**src/rtl/display_scan_controller_pkg.sv**
```systemverilog
// Shared types and constants for the seven-segment scan controller.
package display_scan_controller_pkg;

    localparam int unsigned NUM_DIGITS = 4;
    localparam int unsigned DIG_W      = 2;

    typedef enum logic [1:0] {
        StIdle  = 2'd0,
        StBlank = 2'd1,
        StShow  = 2'd2
    } scan_state_e;

endpackage

```
**src/rtl/display_scan_controller_if.sv**
```systemverilog
// Display-side bundle: scan controls in, selected digit data out.
interface display_scan_controller_if
    import display_scan_controller_pkg::*;
();

    logic             en;
    logic [15:0]      value;
    logic [3:0]       dp_in;
    logic             lz_en;
    logic [DIG_W-1:0] dig_sel;
    logic [3:0]       nibble;
    logic             dp;
    logic             blank;
    logic             frame_start;

    modport master (
        output en, value, dp_in, lz_en,
        input  dig_sel, nibble, dp, blank, frame_start
    );

    modport slave (
        input  en, value, dp_in, lz_en,
        output dig_sel, nibble, dp, blank, frame_start
    );

endinterface

```
**src/rtl/display_scan_controller_lz_blanker.sv**
```systemverilog
// Leading-zero suppression: blanks digit n (n>0) when nibbles n..3 are all zero.
module display_scan_controller_lz_blanker
    import display_scan_controller_pkg::*;
(
    input  logic [15:0]      value_i,
    input  logic             lz_en_i,
    input  logic [DIG_W-1:0] dig_sel_i,
    output logic             blank_req_o
);

    always_comb begin
        blank_req_o = 1'b0;
        if (lz_en_i && (dig_sel_i != '0)) begin
            blank_req_o = 1'b1;
            for (int i = 0; i < int'(NUM_DIGITS); i++) begin
                if ((i >= int'(dig_sel_i)) && (value_i[4*i +: 4] != 4'h0)) begin
                    blank_req_o = 1'b0;
                end
            end
        end
    end

endmodule

```
**src/rtl/display_scan_controller.sv**
```systemverilog
// Four-digit time-multiplexed scan engine with per-digit dead-time and per-frame snapshot.
module display_scan_controller
    import display_scan_controller_pkg::*;
#(
    parameter int unsigned CLK_DIV      = 50000,
    parameter int unsigned BLANK_CYCLES = 500,
    parameter int unsigned CNT_W        = 16
) (
    input  logic                        clk,
    input  logic                        rst,
    display_scan_controller_if.slave    bus
);

    localparam logic [CNT_W-1:0] BlankLast = CNT_W'(BLANK_CYCLES == 0 ? 0 : BLANK_CYCLES - 1);
    localparam logic [CNT_W-1:0] ShowLast  = CNT_W'(CLK_DIV == 0 ? 0 : CLK_DIV - 1);
    localparam logic [DIG_W-1:0] LastDig   = DIG_W'(NUM_DIGITS - 1);
    localparam scan_state_e      AfterShow = (BLANK_CYCLES == 0) ? StShow : StBlank;

    scan_state_e      state_q, state_d;
    logic [CNT_W-1:0] cnt_q, cnt_d;
    logic [DIG_W-1:0] dig_q, dig_d;
    logic [15:0]      snap_val_q, snap_val_d;
    logic [3:0]       snap_dp_q, snap_dp_d;
    logic [3:0]       nibble_q, nibble_d;
    logic             dp_q, dp_d;
    logic             blank_q, blank_d;
    logic             fs_q, fs_d;
    logic             frame_entry;
    logic             lz_req;

    always_comb begin
        state_d     = state_q;
        cnt_d       = cnt_q;
        dig_d       = dig_q;
        snap_val_d  = snap_val_q;
        snap_dp_d   = snap_dp_q;
        frame_entry = 1'b0;
        if (!bus.en) begin
            state_d = StIdle;
            cnt_d   = '0;
            dig_d   = '0;
        end else begin
            unique case (state_q)
                StIdle: begin
                    frame_entry = 1'b1;
                    dig_d       = '0;
                    cnt_d       = '0;
                    state_d     = AfterShow;
                end
                StBlank: begin
                    if (cnt_q == BlankLast) begin
                        state_d = StShow;
                        cnt_d   = '0;
                    end else begin
                        cnt_d = cnt_q + CNT_W'(1);
                    end
                end
                StShow: begin
                    if (cnt_q == ShowLast) begin
                        cnt_d       = '0;
                        dig_d       = dig_q + DIG_W'(1);
                        frame_entry = (dig_q == LastDig);
                        state_d     = AfterShow;
                    end else begin
                        cnt_d = cnt_q + CNT_W'(1);
                    end
                end
                default: state_d = StIdle;
            endcase
        end
        if (frame_entry) begin
            snap_val_d = bus.value;
            snap_dp_d  = bus.dp_in;
        end
    end

    // Fed from next-state values so blank/dp/nibble can be registered without extra latency.
    display_scan_controller_lz_blanker u_lz_blanker (
        .value_i     (snap_val_d),
        .lz_en_i     (bus.lz_en),
        .dig_sel_i   (dig_d),
        .blank_req_o (lz_req)
    );

    always_comb begin
        blank_d  = (state_d != StShow) || lz_req;
        nibble_d = (state_d == StIdle) ? 4'h0 : snap_val_d[{dig_d, 2'b00} +: 4];
        dp_d     = snap_dp_d[dig_d] & ~blank_d;
        fs_d     = frame_entry;
    end

    always_ff @(posedge clk) begin
        if (rst) begin
            state_q    <= StIdle;
            cnt_q      <= '0;
            dig_q      <= '0;
            snap_val_q <= '0;
            snap_dp_q  <= '0;
            nibble_q   <= '0;
            dp_q       <= 1'b0;
            blank_q    <= 1'b1;
            fs_q       <= 1'b0;
        end else begin
            state_q    <= state_d;
            cnt_q      <= cnt_d;
            dig_q      <= dig_d;
            snap_val_q <= snap_val_d;
            snap_dp_q  <= snap_dp_d;
            nibble_q   <= nibble_d;
            dp_q       <= dp_d;
            blank_q    <= blank_d;
            fs_q       <= fs_d;
        end
    end

    assign bus.dig_sel     = dig_q;
    assign bus.nibble      = nibble_q;
    assign bus.dp          = dp_q;
    assign bus.blank       = blank_q;
    assign bus.frame_start = fs_q;

endmodule

```
**src/flat_wrapper.sv**
```systemverilog
// flat-port wrapper written by rule: the top's interface ports become plain ports
module display_scan_controller_flat import display_scan_controller_pkg::*;
#(
    parameter int unsigned CLK_DIV      = 50000,
    parameter int unsigned BLANK_CYCLES = 500,
    parameter int unsigned CNT_W        = 16
)
  (clk, rst, bus_en, bus_value, bus_dp_in, bus_lz_en, bus_dig_sel, bus_nibble, bus_dp, bus_blank, bus_frame_start);
  display_scan_controller_if bus_i ();
  input  logic clk;
  input  logic rst;
  input wire logic [$bits(bus_i.en)-1:0] bus_en;
  input wire logic [$bits(bus_i.value)-1:0] bus_value;
  input wire logic [$bits(bus_i.dp_in)-1:0] bus_dp_in;
  input wire logic [$bits(bus_i.lz_en)-1:0] bus_lz_en;
  output wire logic [$bits(bus_i.dig_sel)-1:0] bus_dig_sel;
  output wire logic [$bits(bus_i.nibble)-1:0] bus_nibble;
  output wire logic [$bits(bus_i.dp)-1:0] bus_dp;
  output wire logic [$bits(bus_i.blank)-1:0] bus_blank;
  output wire logic [$bits(bus_i.frame_start)-1:0] bus_frame_start;
  assign bus_i.en = bus_en;
  assign bus_i.value = bus_value;
  assign bus_i.dp_in = bus_dp_in;
  assign bus_i.lz_en = bus_lz_en;
  assign bus_dig_sel = bus_i.dig_sel;
  assign bus_nibble = bus_i.nibble;
  assign bus_dp = bus_i.dp;
  assign bus_blank = bus_i.blank;
  assign bus_frame_start = bus_i.frame_start;
  display_scan_controller #(.CLK_DIV(CLK_DIV), .BLANK_CYCLES(BLANK_CYCLES), .CNT_W(CNT_W)) u_core (.clk(clk), .rst(rst), .bus(bus_i));
endmodule
```
**config.mk**
```make
export PLATFORM = asap7
export DESIGN_NAME = display_scan_controller_flat
export DESIGN_NICKNAME = d
export VERILOG_FILES = /design/src/rtl/display_scan_controller_pkg.sv /design/src/rtl/display_scan_controller_if.sv /design/src/rtl/display_scan_controller_lz_blanker.sv /design/src/rtl/display_scan_controller.sv /design/src/flat_wrapper.sv
export SDC_FILE = /design/constraint.sdc
export NUM_CORES = 1
export LEC_CHECK = 0
export BUFFER_PORTS_ARGS = -buffer_cell BUFx3_ASAP7_75t_R
export CORE_ASPECT_RATIO = 1.75
export CORE_MARGIN = 3
export CORE_UTILIZATION = 62
export CORNER = TC
export DETAILED_ROUTE_END_ITERATION = 12
export GPL_TIMING_DRIVEN = 0
export MAX_ROUTING_LAYER = M5
export PLACE_DENSITY = 0.83
export SLEW_MARGIN = 10
export SYNTH_ARGS = -nofsm -noshare
export SYNTH_HDL_FRONTEND = slang
export SYNTH_SLANG_ARGS = --single-unit
```
**constraint.sdc**
```tcl
# times in ps, capacitances in fF
create_clock -name clk -period 850 [get_ports clk]
set_clock_uncertainty 15 [all_clocks]
set_input_delay 170 -clock clk [delete_from_list [all_inputs] [get_ports clk]]
set_output_delay 170 -clock clk [all_outputs]
set_load 0.5 [all_outputs]
```
==> flow_results.org, run 1 <==
** Worst setup path
- The critical path crosses 8 cells after its start point.
- Tracing the worst setup path back leads to its startpoint at u_core.cnt_q[0].
- Critical Path Max Stage Delay :: 79 ps
- The worst setup path is of the register to register kind.
- STA puts the critical path data arrival time at 463 ps.
- Together, buffers and inverters on the worst path number 1.
- Slowest stage cell on the critical path :: DFFHQNx1
- Startpoint class of the critical path :: register
- The worst setup path is captured at a register.
- In this design, the largest share of critical-path delay is due to simple AND/OR/NAND/NOR gates.
- Counting cells, the worst reg-to-reg path comes to 8.
- Most used cell, CP :: OR5x1
- The critical path goes through OR4x1 > BUFx3 > OR5x1 > OR5x1 > OR3x1 > OR2x2 > XOR2x2 > AND2x4.
- Largest fanout of any net on the critical path :: 8
- In this run the critical register-to-register path is launched from u_core.cnt_q[0].
- Data on the critical path is required at its endpoint by 890 ps.

** STA
- The final max-slew violation count came to 0.
- Normalized max-slew margin :: 78.3%
- Dividing the final minimum period by the clock period gives 49.8%.
- Post-Route Setup TNS :: 0 ps
- Static timing analysis puts the maximum clock frequency at 2.36 GHz.
- Setup violations remaining at the end of the flow were counted as 0.
- Final Hold Violating Endpoints :: 0
- Unrepaired setup endpoints after global routing :: no
- The routed design could run at a clock period as short as 424 ps.
- Worst-margin pin slew :: 69.6 ps

** Pwr
- VDD sags by at most 0.00146 V.
- For this design the static power due to leakage is 35.4 nW.
- Dividing total power by cell area gives a power density of 3060 nW/um^2.

** Die
- Measured along the x axis, the die boundary spans 11.6 microns.
- Std-Cell Core Area :: 52.6 sq um
- For this design the top-level I/O count stands at 33.
- The initial utilization of the core area, before any placement, comes to 64.8%.
- Standard-cell rows :: 35
- The floorplan step defined a die boundary enclosing 183 sq um.
- Die extent in y :: 15.8 microns

** Cells and area
- Cells with a size suffix above 1 make up 39.7% of the layout.
- Post-route cell area :: 39.6 sq um
- Antenna cells :: 0
- Post-Route Utilization :: 75.3%
- The filler cells instantiated in the layout total 306.
- Commonest cells after routing, fill and taps aside :: DFFHQNx1, NAND2x1, BUFx3, OA211x2, AND3x1
- Layout net count :: 323
- Relative area change from synthesis to final layout :: 16.1%
- The library cell used most frequently in the layout, excluding fill and tap cells, is DFFHQNx1.

** Synth
- Post-synthesis compound-gate area fraction :: 18.5%
- For this run, the number of Yosys warnings is 1.
- Of the total synthesized cell area, the portion taken by AND, OR, NAND and NOR gates is 33.9%.
- The synthesized design contains 47 register bits.
- The synthesized netlist devotes 0% of its cell area to adder and majority cells.
- Leading post-synthesis cells by cell area :: DFFHQNx1, NAND2x1, OA211x2
- Synthesized netlist net count :: 284
- Cell type with the highest aggregate area in the netlist :: DFFHQNx1
- Share of synthesized area occupied by flip-flops and latches :: 40.2%
- Async set-or-reset flop fraction in the synthesized netlist :: 0%
- In this run the biggest area consumer among cell types represents 40.2% of the synthesized area.
- For this run, the leading register cell type out of synthesis is DFFHQNx1.
- Synthesized-area fraction occupied by xor and xnor cells :: 1.88%
- Number of instances in the synthesized netlist :: 260
- Syn avg cell area :: 0.131 sq um
- The cell area that synthesis handed to floorplanning was 34.1 sq um.
- Dominant combinational cell family by area after synthesis :: simple AND/OR/NAND/NOR gates
- After synthesis, the netlist uses 29 different library cells.

** Detailed routing
- 1st-iter DRT viols :: 37
- Via count :: 2392
- In the routed design, unresolved DRC markers number 0.
- Dividing the detail-routed wire length by the instance count gives 1.85 microns.
- The final layout contains routed wiring with a total length of 686 microns.
- First-pass iteration count of the detailed router :: 3
- In this run the remaining antenna-violating nets after routing total 0.
- In the routed layout, each cell is associated on average with a via count of 6.46.

** Clock network
- Clock tree synthesis found a total of 47 sinks.
- Number of buffers inserted to repair setup after CTS :: 0
- CTS placed an instance of BUFx2 at the clock tree root.
- Counting the buffers created by CTS gives 5.
- Clock latency on the worst-skew pair, taken at its later pin, is 60 ps.
- Clock input transition at the sequential cells of the worst setup and hold paths :: 51 ps
- Maximum clock path buffer count :: 2
- Number of buffers inserted by hold repair at cts :: 0
- CTS tree :: done
- Once the clock tree was built, the resizer swapped 0 gates to a different size.
- The H-tree was split into 2 levels.

** Min path
- Critical hold path startpoint :: u_core.snap_val_q[3]
- Number of instances on the worst hold path :: 2
- The path class of the tightest hold or removal check is register to register.

** GRT
- Global-route wire length before repair :: 1080 microns
- Pin count of the biggest net entering global routing :: 17
- GRT Total Usage :: 5.91%
- Number of global-route vias before repair :: 2346
- Summed over all layers, the global routing overflow is 0.

** Placement
- At the end of routability-driven placement, the weighted congestion stood at 0.542.
- PortBufs :: 32
- Detailed placement finished with a half-perimeter wire length of 562 microns.
- After detailed placement, the total cell area comes to 38.9 sq um.

** Run
- Max Cap Viol :: 0

** Status
- The run finished with clean final reports.
cell usage after synthesis (4+ instances only):
library cell   n
OR3x1          9
AND4x1         5
OR4x1          7
OAI21x1        7
OA211x2       19
AND2x2        15
BUFx2          8
XOR2x2         4
OR2x2         11
NOR2x1         9
DFFHQNx1      47
AND3x1        18
NAND2x1       44
INVx1         15
OR5x1          4
AO21x1        11
OA21x2        12
per-layer routing:
metal  up-vias  routed length [microns]  GRT usage (%)
M1         979                        -              -
M7           -                        0              -
M6           0                        0              -
M5           0                       54           2.45
M2        1289                      214           7.32
M4          33                       31           1.19
M3          91                      385           10.9
kinds of logic after synthesis:
kind of cell | Yosys count
DFF | 47
and+or+nand+nor | 126
buffers and inverters | 28
AOI/OAI and AO/OA | 55
xor gates and xnor gates | 4
sequential cells by signal, summed over array words and instances (netlist names):
signal                  cells
u_core.snap_dp_q            4
u_core.bus.blank            1
u_core.bus.dig_sel          2
u_core.snap_val_q          16
u_core.bus.nibble           4
u_core.bus.frame_start      1
u_core.cnt_q               16
u_core.state_q              2
u_core.bus.dp               1
final timing paths:
check | to | slack [ps]
min | u_core.snap_val_q[3] | 48
max | u_core.cnt_q[15] | 426
max reg2reg | u_core.cnt_q[15] | 426
min reg2reg | u_core.snap_val_q[3] | 48
through the flow:
step	hold WS [ps]	total power [mW]	worst slack, ps	cells
floorplan	47.0	0.0868	425	260
global placement	49.4	0.0919	386	362
detailed placement	48.7	0.0921	383	362
CTS	47.9	0.121	427	370
global route	51.5	0.123	419	370
finish	47.7	0.121	426	370
layout make-up:
cell class | instances | area (sq um) | area share, %
clock buffers | 5 | 0.365 | 0.921
multi-input cells | 185 | 18.5 | 46.7
clock inverters | 3 | 0.292 | 0.737
repair buffers | 32 | 2.80 | 7.07
inverters | 15 | 0.656 | 1.66
flip-flops and latches | 47 | 13.7 | 34.6
plain buffers | 13 | 1.22 | 3.10
well taps | 70 | 2.04 | 5.16
tightest hold or removal path: stages, from the launching register on:
cell      delay [ps]
DFFHQNx1          58
NAND2x1           11
AND3x1            16
power by group:
part	internal [mW]	switching [mW]	leakage [nW]
logic	0.0107	0.00787	24.2
clock network	0.00822	0.0236	0.699
registers	0.0682	0.00236	10.5
Note: power is estimated with default switching activity, not from simulation.
==> inputs of run 2 (changes only) <==
--- a/config.mk
+++ b/config.mk
@@ -8,12 +8,12 @@
 export BUFFER_PORTS_ARGS = -buffer_cell BUFx3_ASAP7_75t_R
 export CORE_ASPECT_RATIO = 1.75
 export CORE_MARGIN = 3
-export CORE_UTILIZATION = 62
+export CORE_UTILIZATION = 52
 export CORNER = TC
 export DETAILED_ROUTE_END_ITERATION = 12
 export GPL_TIMING_DRIVEN = 0
 export MAX_ROUTING_LAYER = M5
-export PLACE_DENSITY = 0.83
+export PLACE_DENSITY = 0.74
 export SLEW_MARGIN = 10
 export SYNTH_ARGS = -nofsm -noshare
 export SYNTH_HDL_FRONTEND = slang
==> constraint.sdc (replaced) <==
# times in ps, capacitances in fF
create_clock -name clk -period 370 [get_ports clk]
set_clock_uncertainty 15 [all_clocks]
set_input_delay 74 -clock clk [delete_from_list [all_inputs] [get_ports clk]]
set_output_delay 74 -clock clk [all_outputs]
set_load 0.5 [all_outputs]
==> run 2 against run 1 <==
Compared with the run above: count of clock-buffer cells in the layout is 3 higher; sequential share of layout area is 1.7 points lower; die area is 10% higher; cell count is 5.7% higher; flip-flop and latch count stayed put; power grew to 2.5 times the previous value; critical path type unchanged.
==> flow_results.org, run 2 (synthesis results as in run 1) <==
** Cells and area
- Layout net count :: 338
- Leaving out fill and tap cells, the most frequent cell in the layout is BUFx3.
- Relative area change from synthesis to final layout :: 22.2%
- The top cell types in the final layout, fill and taps aside, are BUFx3, DFFHQNx1, NAND2x1, OA211x2, AND3x1.
- 0 antenna diodes ended up in the layout.
- Ratio of cells with drive above 1 in the final layout :: 43.2%
- Largest regs :: u_core.cnt_q x16, u_core.snap_val_q x16
- Cells fill 67.1% of the core in the end.
- Excluding fillers, the count of instances in the completed layout stands at 391.

** Clock network
- Maximum clock path buffer count :: 2
- The tree is rooted in a BUFx2.
- TritonCTS built the clock tree.
- Counting the buffers created by CTS gives 5.
- Sinks on Clock Net :: 47
- Clock input transition at the sequential cells of the worst setup and hold paths :: 43 ps
- Clock latency on the worst-skew pair, taken at its later pin, is 58 ps.
- CTS H-Tree Depth :: 2

** STA
- Final Hold Violating Endpoints :: 0
- Normalized max-slew margin :: 81.5%
- Total count of max-transition violations in the final report :: 0
- Final worst path period share :: 98.5%
- At the pin with the least slew margin, the transition time is 59.1 ps.
- Unrepaired setup endpoints after global routing :: yes
- Timing-limited maximum frequency :: 2.74 GHz
- Post-Route Setup TNS :: 0 ps
- Final hold analysis gives a worst-case slack of 19.3 ps.
- Setup slack on the critical path of the routed design comes to 5.51 ps.
- After layout, the minimum clock period comes to 364 ps.
- Setup violations remaining at the end of the flow were counted as 0.

** Min path
- In this run the worst hold path is classified as input pin to register.
- The worst hold path begins at rst.

** Pwr
- Lkg Pwr :: 39.3 nW
- Across the VDD grid, the largest voltage drop is 0.00262 V.
- For this design the ratio of total power to cell area is 7340 nW/um^2.

** Worst setup path
- Arrival time reported for the critical path endpoint :: 409 ps
- The number of cells on the worst reg-to-reg path is 10.
- Critical path, cell by cell :: BUFx3 > OR4x1 > OR4x1 > OA33x2 > BUFx6f > BUFx12f > NOR2x1 > OAI21x1 > AO221x1 > OA211x2
- The worst setup path is captured at a register.
- Count of buffering cells on the critical path with inverters included :: 3
- The most critical setup path has its startpoint at u_core.cnt_q[8].
- Slowest stage cell on the critical path :: DFFHQNx1
- Data on the critical path is required at its endpoint by 415 ps.
- The kind of cell with the highest combined delay along the critical path is compound AO/OA/AOI/OAI gates.
- In this run the register-to-register setup slack is 6 ps.
- Crit path kind :: register to register
- The critical path crosses 10 cells after its start point.
- In this run the critical register-to-register path is captured at u_core.bus.dp.
- Worst flop-to-flop path startpoint :: u_core.cnt_q[8]
- In this run the worst path has a maximum fanout of 10.
- Most used cell, CP :: OR4x1
- Destination of the critical timing path :: u_core.bus.dp
- The largest single stage delay on the critical path is 55 ps.
- The worst setup path is launched from a register.

** Detailed routing
- For this block, the via count after detailed routing is 2434.
- Dividing the detail-routed wire length by the instance count gives 1.86 microns.
- Remaining routing DRC violations :: 0
- Dividing the detail-routed via count by the number of cells gives 6.23.
- For this run, the detailed router's first-pass iteration total came to 3.
- Once detail routing completed, the nets flagged for antenna violations numbered 0.
- After the first detailed-routing iteration, the DRC count stood at 47.
- Routed WL :: 727 microns

** GRT
- Pin count of the biggest net entering global routing :: 15
- The first global-routing pass estimated 1150 microns of wire.
- Number of global-route vias before repair :: 2411
- Global routing used 5.74% of the available tracks across all layers.
- Remaining Overflow, GRT :: 0

** Run
- Max-cap violations in this run came to 0.

** Die
- In this run the standard cell core region covers 62.1 sq um.
- Standard-cell rows :: 38
- IO Count :: 33
- Die Area :: 202 sq um
- Horizontal die dimension :: 12.1 microns
- Die extent in y :: 16.7 microns
- Once the floorplan was initialized, standard cells occupied 54.9% of the core.

** Status
- The flow ran to the end, and the final reports show no timing, DRC or antenna violations.

** Placement
- Pre-CTS setup slack :: -43.1 ps
- Final weighted congestion of routability-driven global placement :: 0.545
- PortBufs :: 32
- Once detailed placement completed, the half-perimeter wirelength came to 560 microns.
- Dpl cells :: 368
==> run 2: worst min path at each step <==
stage                                        end  slack, ps  cells after the start
final                     u_core.bus.frame_start         19                      3
after global routing      u_core.bus.frame_start         14                      3
after CTS                 u_core.bus.frame_start          3                      2
after detailed placement    u_core.snap_val_q[3]         49                      2
after global placement      u_core.snap_val_q[3]         49                      2
after floorplan             u_core.snap_val_q[3]         47                      2
==> run 2: routing by layer <==
metal,share of wire [%],track usage [%],wire length (microns)
M2,31,7.03,225
M3,55,9.94,399
M4,5.5,1.73,40
M5,8.3,2.61,60
M6,0,-,0
M7,0,-,0
==> run 2: power by group <==
group / switching (mW) / internal, mW / total (mW)
Combinational: 0.0185 / 0.0256 / 0.0441
Clock: 0.0490 / 0.0502 / 0.0993
Sequential: 0.00544 / 0.157 / 0.162
Total: 0.0730 / 0.233 / 0.306
==> run 2: area by class of cell <==
| cell class | instances | area, sq um |
|---|---|---|
| Fill cell | 391 | 20.4 |
| Multi-Input combinational cell | 185 | 18.5 |
| Sequential cell | 47 | 13.7 |
| Timing Repair Buffer | 48 | 4.17 |
| Tap cell | 76 | 2.22 |
| Buffer | 12 | 1.28 |
| Clock buffer | 8 | 1.04 |
| Inverter | 15 | 0.656 |
==> run 2: per-stage QoR <==
stage                     area [sq um]  power [mW]
after global routing              41.6       0.313
after global placement            39.1       0.211
after detailed placement          39.1       0.212
after CTS                         41.3       0.306
after floorplan                   34.1       0.199
final                             41.6       0.306
==> run 2: worst reg2reg max path, stage delays in order, from the launching register on <==
cell and delay, ps:
DFFHQNx1 55, BUFx3 22, OR4x1 40, OR4x1 42
OA33x2 45, BUFx6f 25, BUFx12f 23, NOR2x1 16
OAI21x1 11, AO221x1 36, OA211x2 38
==> run 2: repair_timing <==
item	in CTS	in global routing
pin swaps	7	8
gates cloned	1	0
hold buffers	0	1
endpoints found under the hold margin	0	1
setup buffers	11	3
resized for setup	6	2
setup endpoints to repair	18	16
==> inputs of run 3 (changes only) <==
--- a/config.mk
+++ b/config.mk
@@ -8,12 +8,12 @@
 export BUFFER_PORTS_ARGS = -buffer_cell BUFx3_ASAP7_75t_R
 export CORE_ASPECT_RATIO = 1.75
 export CORE_MARGIN = 3
-export CORE_UTILIZATION = 52
+export CORE_UTILIZATION = 50
 export CORNER = TC
 export DETAILED_ROUTE_END_ITERATION = 12
 export GPL_TIMING_DRIVEN = 0
 export MAX_ROUTING_LAYER = M5
-export PLACE_DENSITY = 0.74
+export PLACE_DENSITY = 0.72
 export SLEW_MARGIN = 10
 export SYNTH_ARGS = -nofsm -noshare
 export SYNTH_HDL_FRONTEND = slang
==> run 3 against run 2 <==
Compared with the run above: utilization fell by 2.6 points; cell count up 0.77%; critical path depth is 1 lower; die area rose by 2.3%; design area increased by 1.4%; via count grew 0.82%; count of clock-buffer cells in the layout stayed put; fmax is 1.0% lower; flip-flop and latch count unchanged; routed wire length up 3.2%; largest power group unchanged.
==> flow_results.org, run 3 (synthesis results as in run 1) <==
** Clock network
- The clock passes through at most 2 buffers.
- In this run, CTS created clock tree buffers numbering 5.
- CTS tree :: done
- After clock tree synthesis, the clock-pin slew on the worst setup and hold paths is 45 ps.
- The tree is rooted in a BUFx2.
- Sinks on Clock Net :: 47
- The later pin in the worst-skew pair is clocked with a latency of 59 ps.
- The clock tree synthesis step divided the H-tree into 2 levels.

** Die
- Horizontal die dimension :: 12.2 microns
- Die extent in y :: 16.9 microns
- For this configuration, the core starts out at a cell density of 52.1%.
- After floorplanning, the core was sized to cover 65.4 sq um.
- During I/O placement, the number of pins put on the boundary was 33.
- The die covers 207 sq um.
- Standard-cell rows :: 39

** Placement
- Half-perimeter wire length of the detailed placement result :: 570 microns
- DP Area :: 39.1 sq um
- Input and output buffers added on the ports amount to 32.
- Final weighted congestion of routability-driven global placement :: 0.541

** Worst setup path
- In this run the critical register-to-register path is launched from u_core.cnt_q[15].
- In this run the worst path has a maximum fanout of 5.
- STA classifies the critical path startpoint as a register.
- The worst register-to-register path ends at u_core.bus.dp.
- By startpoint and endpoint, the worst setup path is classified as register to register.
- At the worst endpoint, the required time is 402 ps.
- CP Capture Type :: register
- At the worst endpoint, the arrival time is 400 ps.
- Across all register-to-register paths, the minimum setup slack is 2 ps.
- Depth of the most critical reg-to-reg path :: 9

** STA
- Setup repair after global routing could not meet its margin everywhere.
- Derived from the worst setup path, the maximum achievable clock frequency is 2.72 GHz.
- The worst path needs 368 ps of the cycle, external delays included.
- In the finished design, the share of the clock period the worst path needs comes to 99.5%.
- Setup violations remaining at the end of the flow were counted as 0.
- The final max-slew violation count came to 0.
- For the pin with the worst max-slew slack, the measured transition is 60.0 ps.
- Headroom to the max-slew limit came out at 81.2%.
- The total count of hold-check failures in the final report is 0.

** Min path
- Hold-critical path endpoint :: u_core.bus.frame_start
- Along the worst hold path, the cell count comes to 2.
- Critical hold path startpoint :: rst
- The worst hold path belongs to the class input pin to register.

** Detailed routing
- Residual antenna-violating net count after detailed routing :: 0
- The first detailed-routing pass took 2 iterations.
- After detailed routing, the average wire length per cell comes to 1.90 microns.
- Routed WL :: 750 microns
- For this run, design rule violations remaining after detail routing come to 0.
- After detailed routing, the number of vias per cell comes to 6.23.
- Via count :: 2454
- The first routing iteration left 45 violations.

** Run
- Max Cap Viol :: 0

** Pwr
- Maximum VDD drop :: 0.00305 V
- Power spread over the standard cell area amounts to 7330 nW/um^2.
- Lkg Pwr :: 39.8 nW

** Cells and area
- Most common cell after layout, fill and taps aside :: BUFx3
- In the layout the commonest cells are BUFx3, DFFHQNx1, NAND2x1, OA211x2, AND3x1.
- Antenna cells :: 0
- Measured on the finished design, the core utilization comes to 64.5%.
- With fillers left out, the area of the finished cells amounts to 42.2 sq um.
- Largest regs :: u_core.cnt_q x16, u_core.snap_val_q x16
- The area growth from synthesis to layout is 23.8%.
- The post-route netlist has 44.6% of its cells at a drive strength greater than 1.
- Layout net count :: 339

** GRT
- Number of global-route vias before repair :: 2420
- Entering global routing, the biggest net connects 15 pins.
- GRT Total Usage :: 5.72%
- Global routing finished with a remaining overflow of 0.
- The first global-routing pass estimated 1160 microns of wire.

** Status
- Run status :: completed
==> run 3: critical path, cell delays in order (launching register included) <==
cell      delay (ps)
DFFHQNx1          69
OR4x1             43
OR4x1             46
OA33x2            47
BUFx6f            25
BUFx6f            20
NAND2x2            8
OA21x2            23
AO221x1           30
OA211x2           28
==> run 3: final cells by class <==
type                       count  area, sq um
sequential                    47         13.7
multi-input combinational    185         18.9
clock buffer                   8         1.04
inverter                      15        0.656
timing repair buffer          49         4.36
buffer                        12         1.25
fill                         382         23.2
tap                           78         2.27
==> run 3: stage by stage <==
step	hold WS [ps]	setup slack, ps	TNS (ps)	power, mW	instances
after floorplan	47.0	-22.4	-22.4	0.199	260
after global placement	48.7	-42.3	-286	0.211	370
after detailed placement	48.5	-43.8	-301	0.212	370
after CTS	3.10	-2.61	-10.5	0.309	391
after global routing	1.21	-3.39	-14.1	0.316	394
final	3.30	1.72	0	0.309	394
==> run 3: worst max path at each step <==
stage / from / endpoint / depth (start not counted)
floorplan: u_core.cnt_q[0] / u_core.cnt_q[15] / 8
global placement: u_core.cnt_q[0] / u_core.cnt_q[15] / 8
detailed placement: u_core.cnt_q[0] / u_core.cnt_q[15] / 8
CTS: u_core.cnt_q[8] / u_core.bus.dp / 10
global route: u_core.cnt_q[15] / u_core.bus.dp / 9
finish: u_core.cnt_q[15] / u_core.bus.dp / 9
==> run 3: power by group <==
group	internal [mW]	total (mW)	switching [mW]
logic	0.0269	0.0465	0.0195
registers	0.157	0.162	0.00572
clock network	0.0502	0.100	0.0500
==> run 3: layer usage <==
layer	up-vias	wire length, microns	global-route usage [%]
M2	1322	221	6.38
M3	92	446	11.1
M6	0	0	-
M1	1011	-	-
M7	-	0	-
M5	0	40	1.92
M4	29	42	1.51
==> run 3: what timing repair did <==
action	CTS	global route
hold buffers	0	0
pin swaps	11	6
setup endpoints to repair	18	16
setup buffers	11	4
gates resized for setup	9	3
cloned	2	0
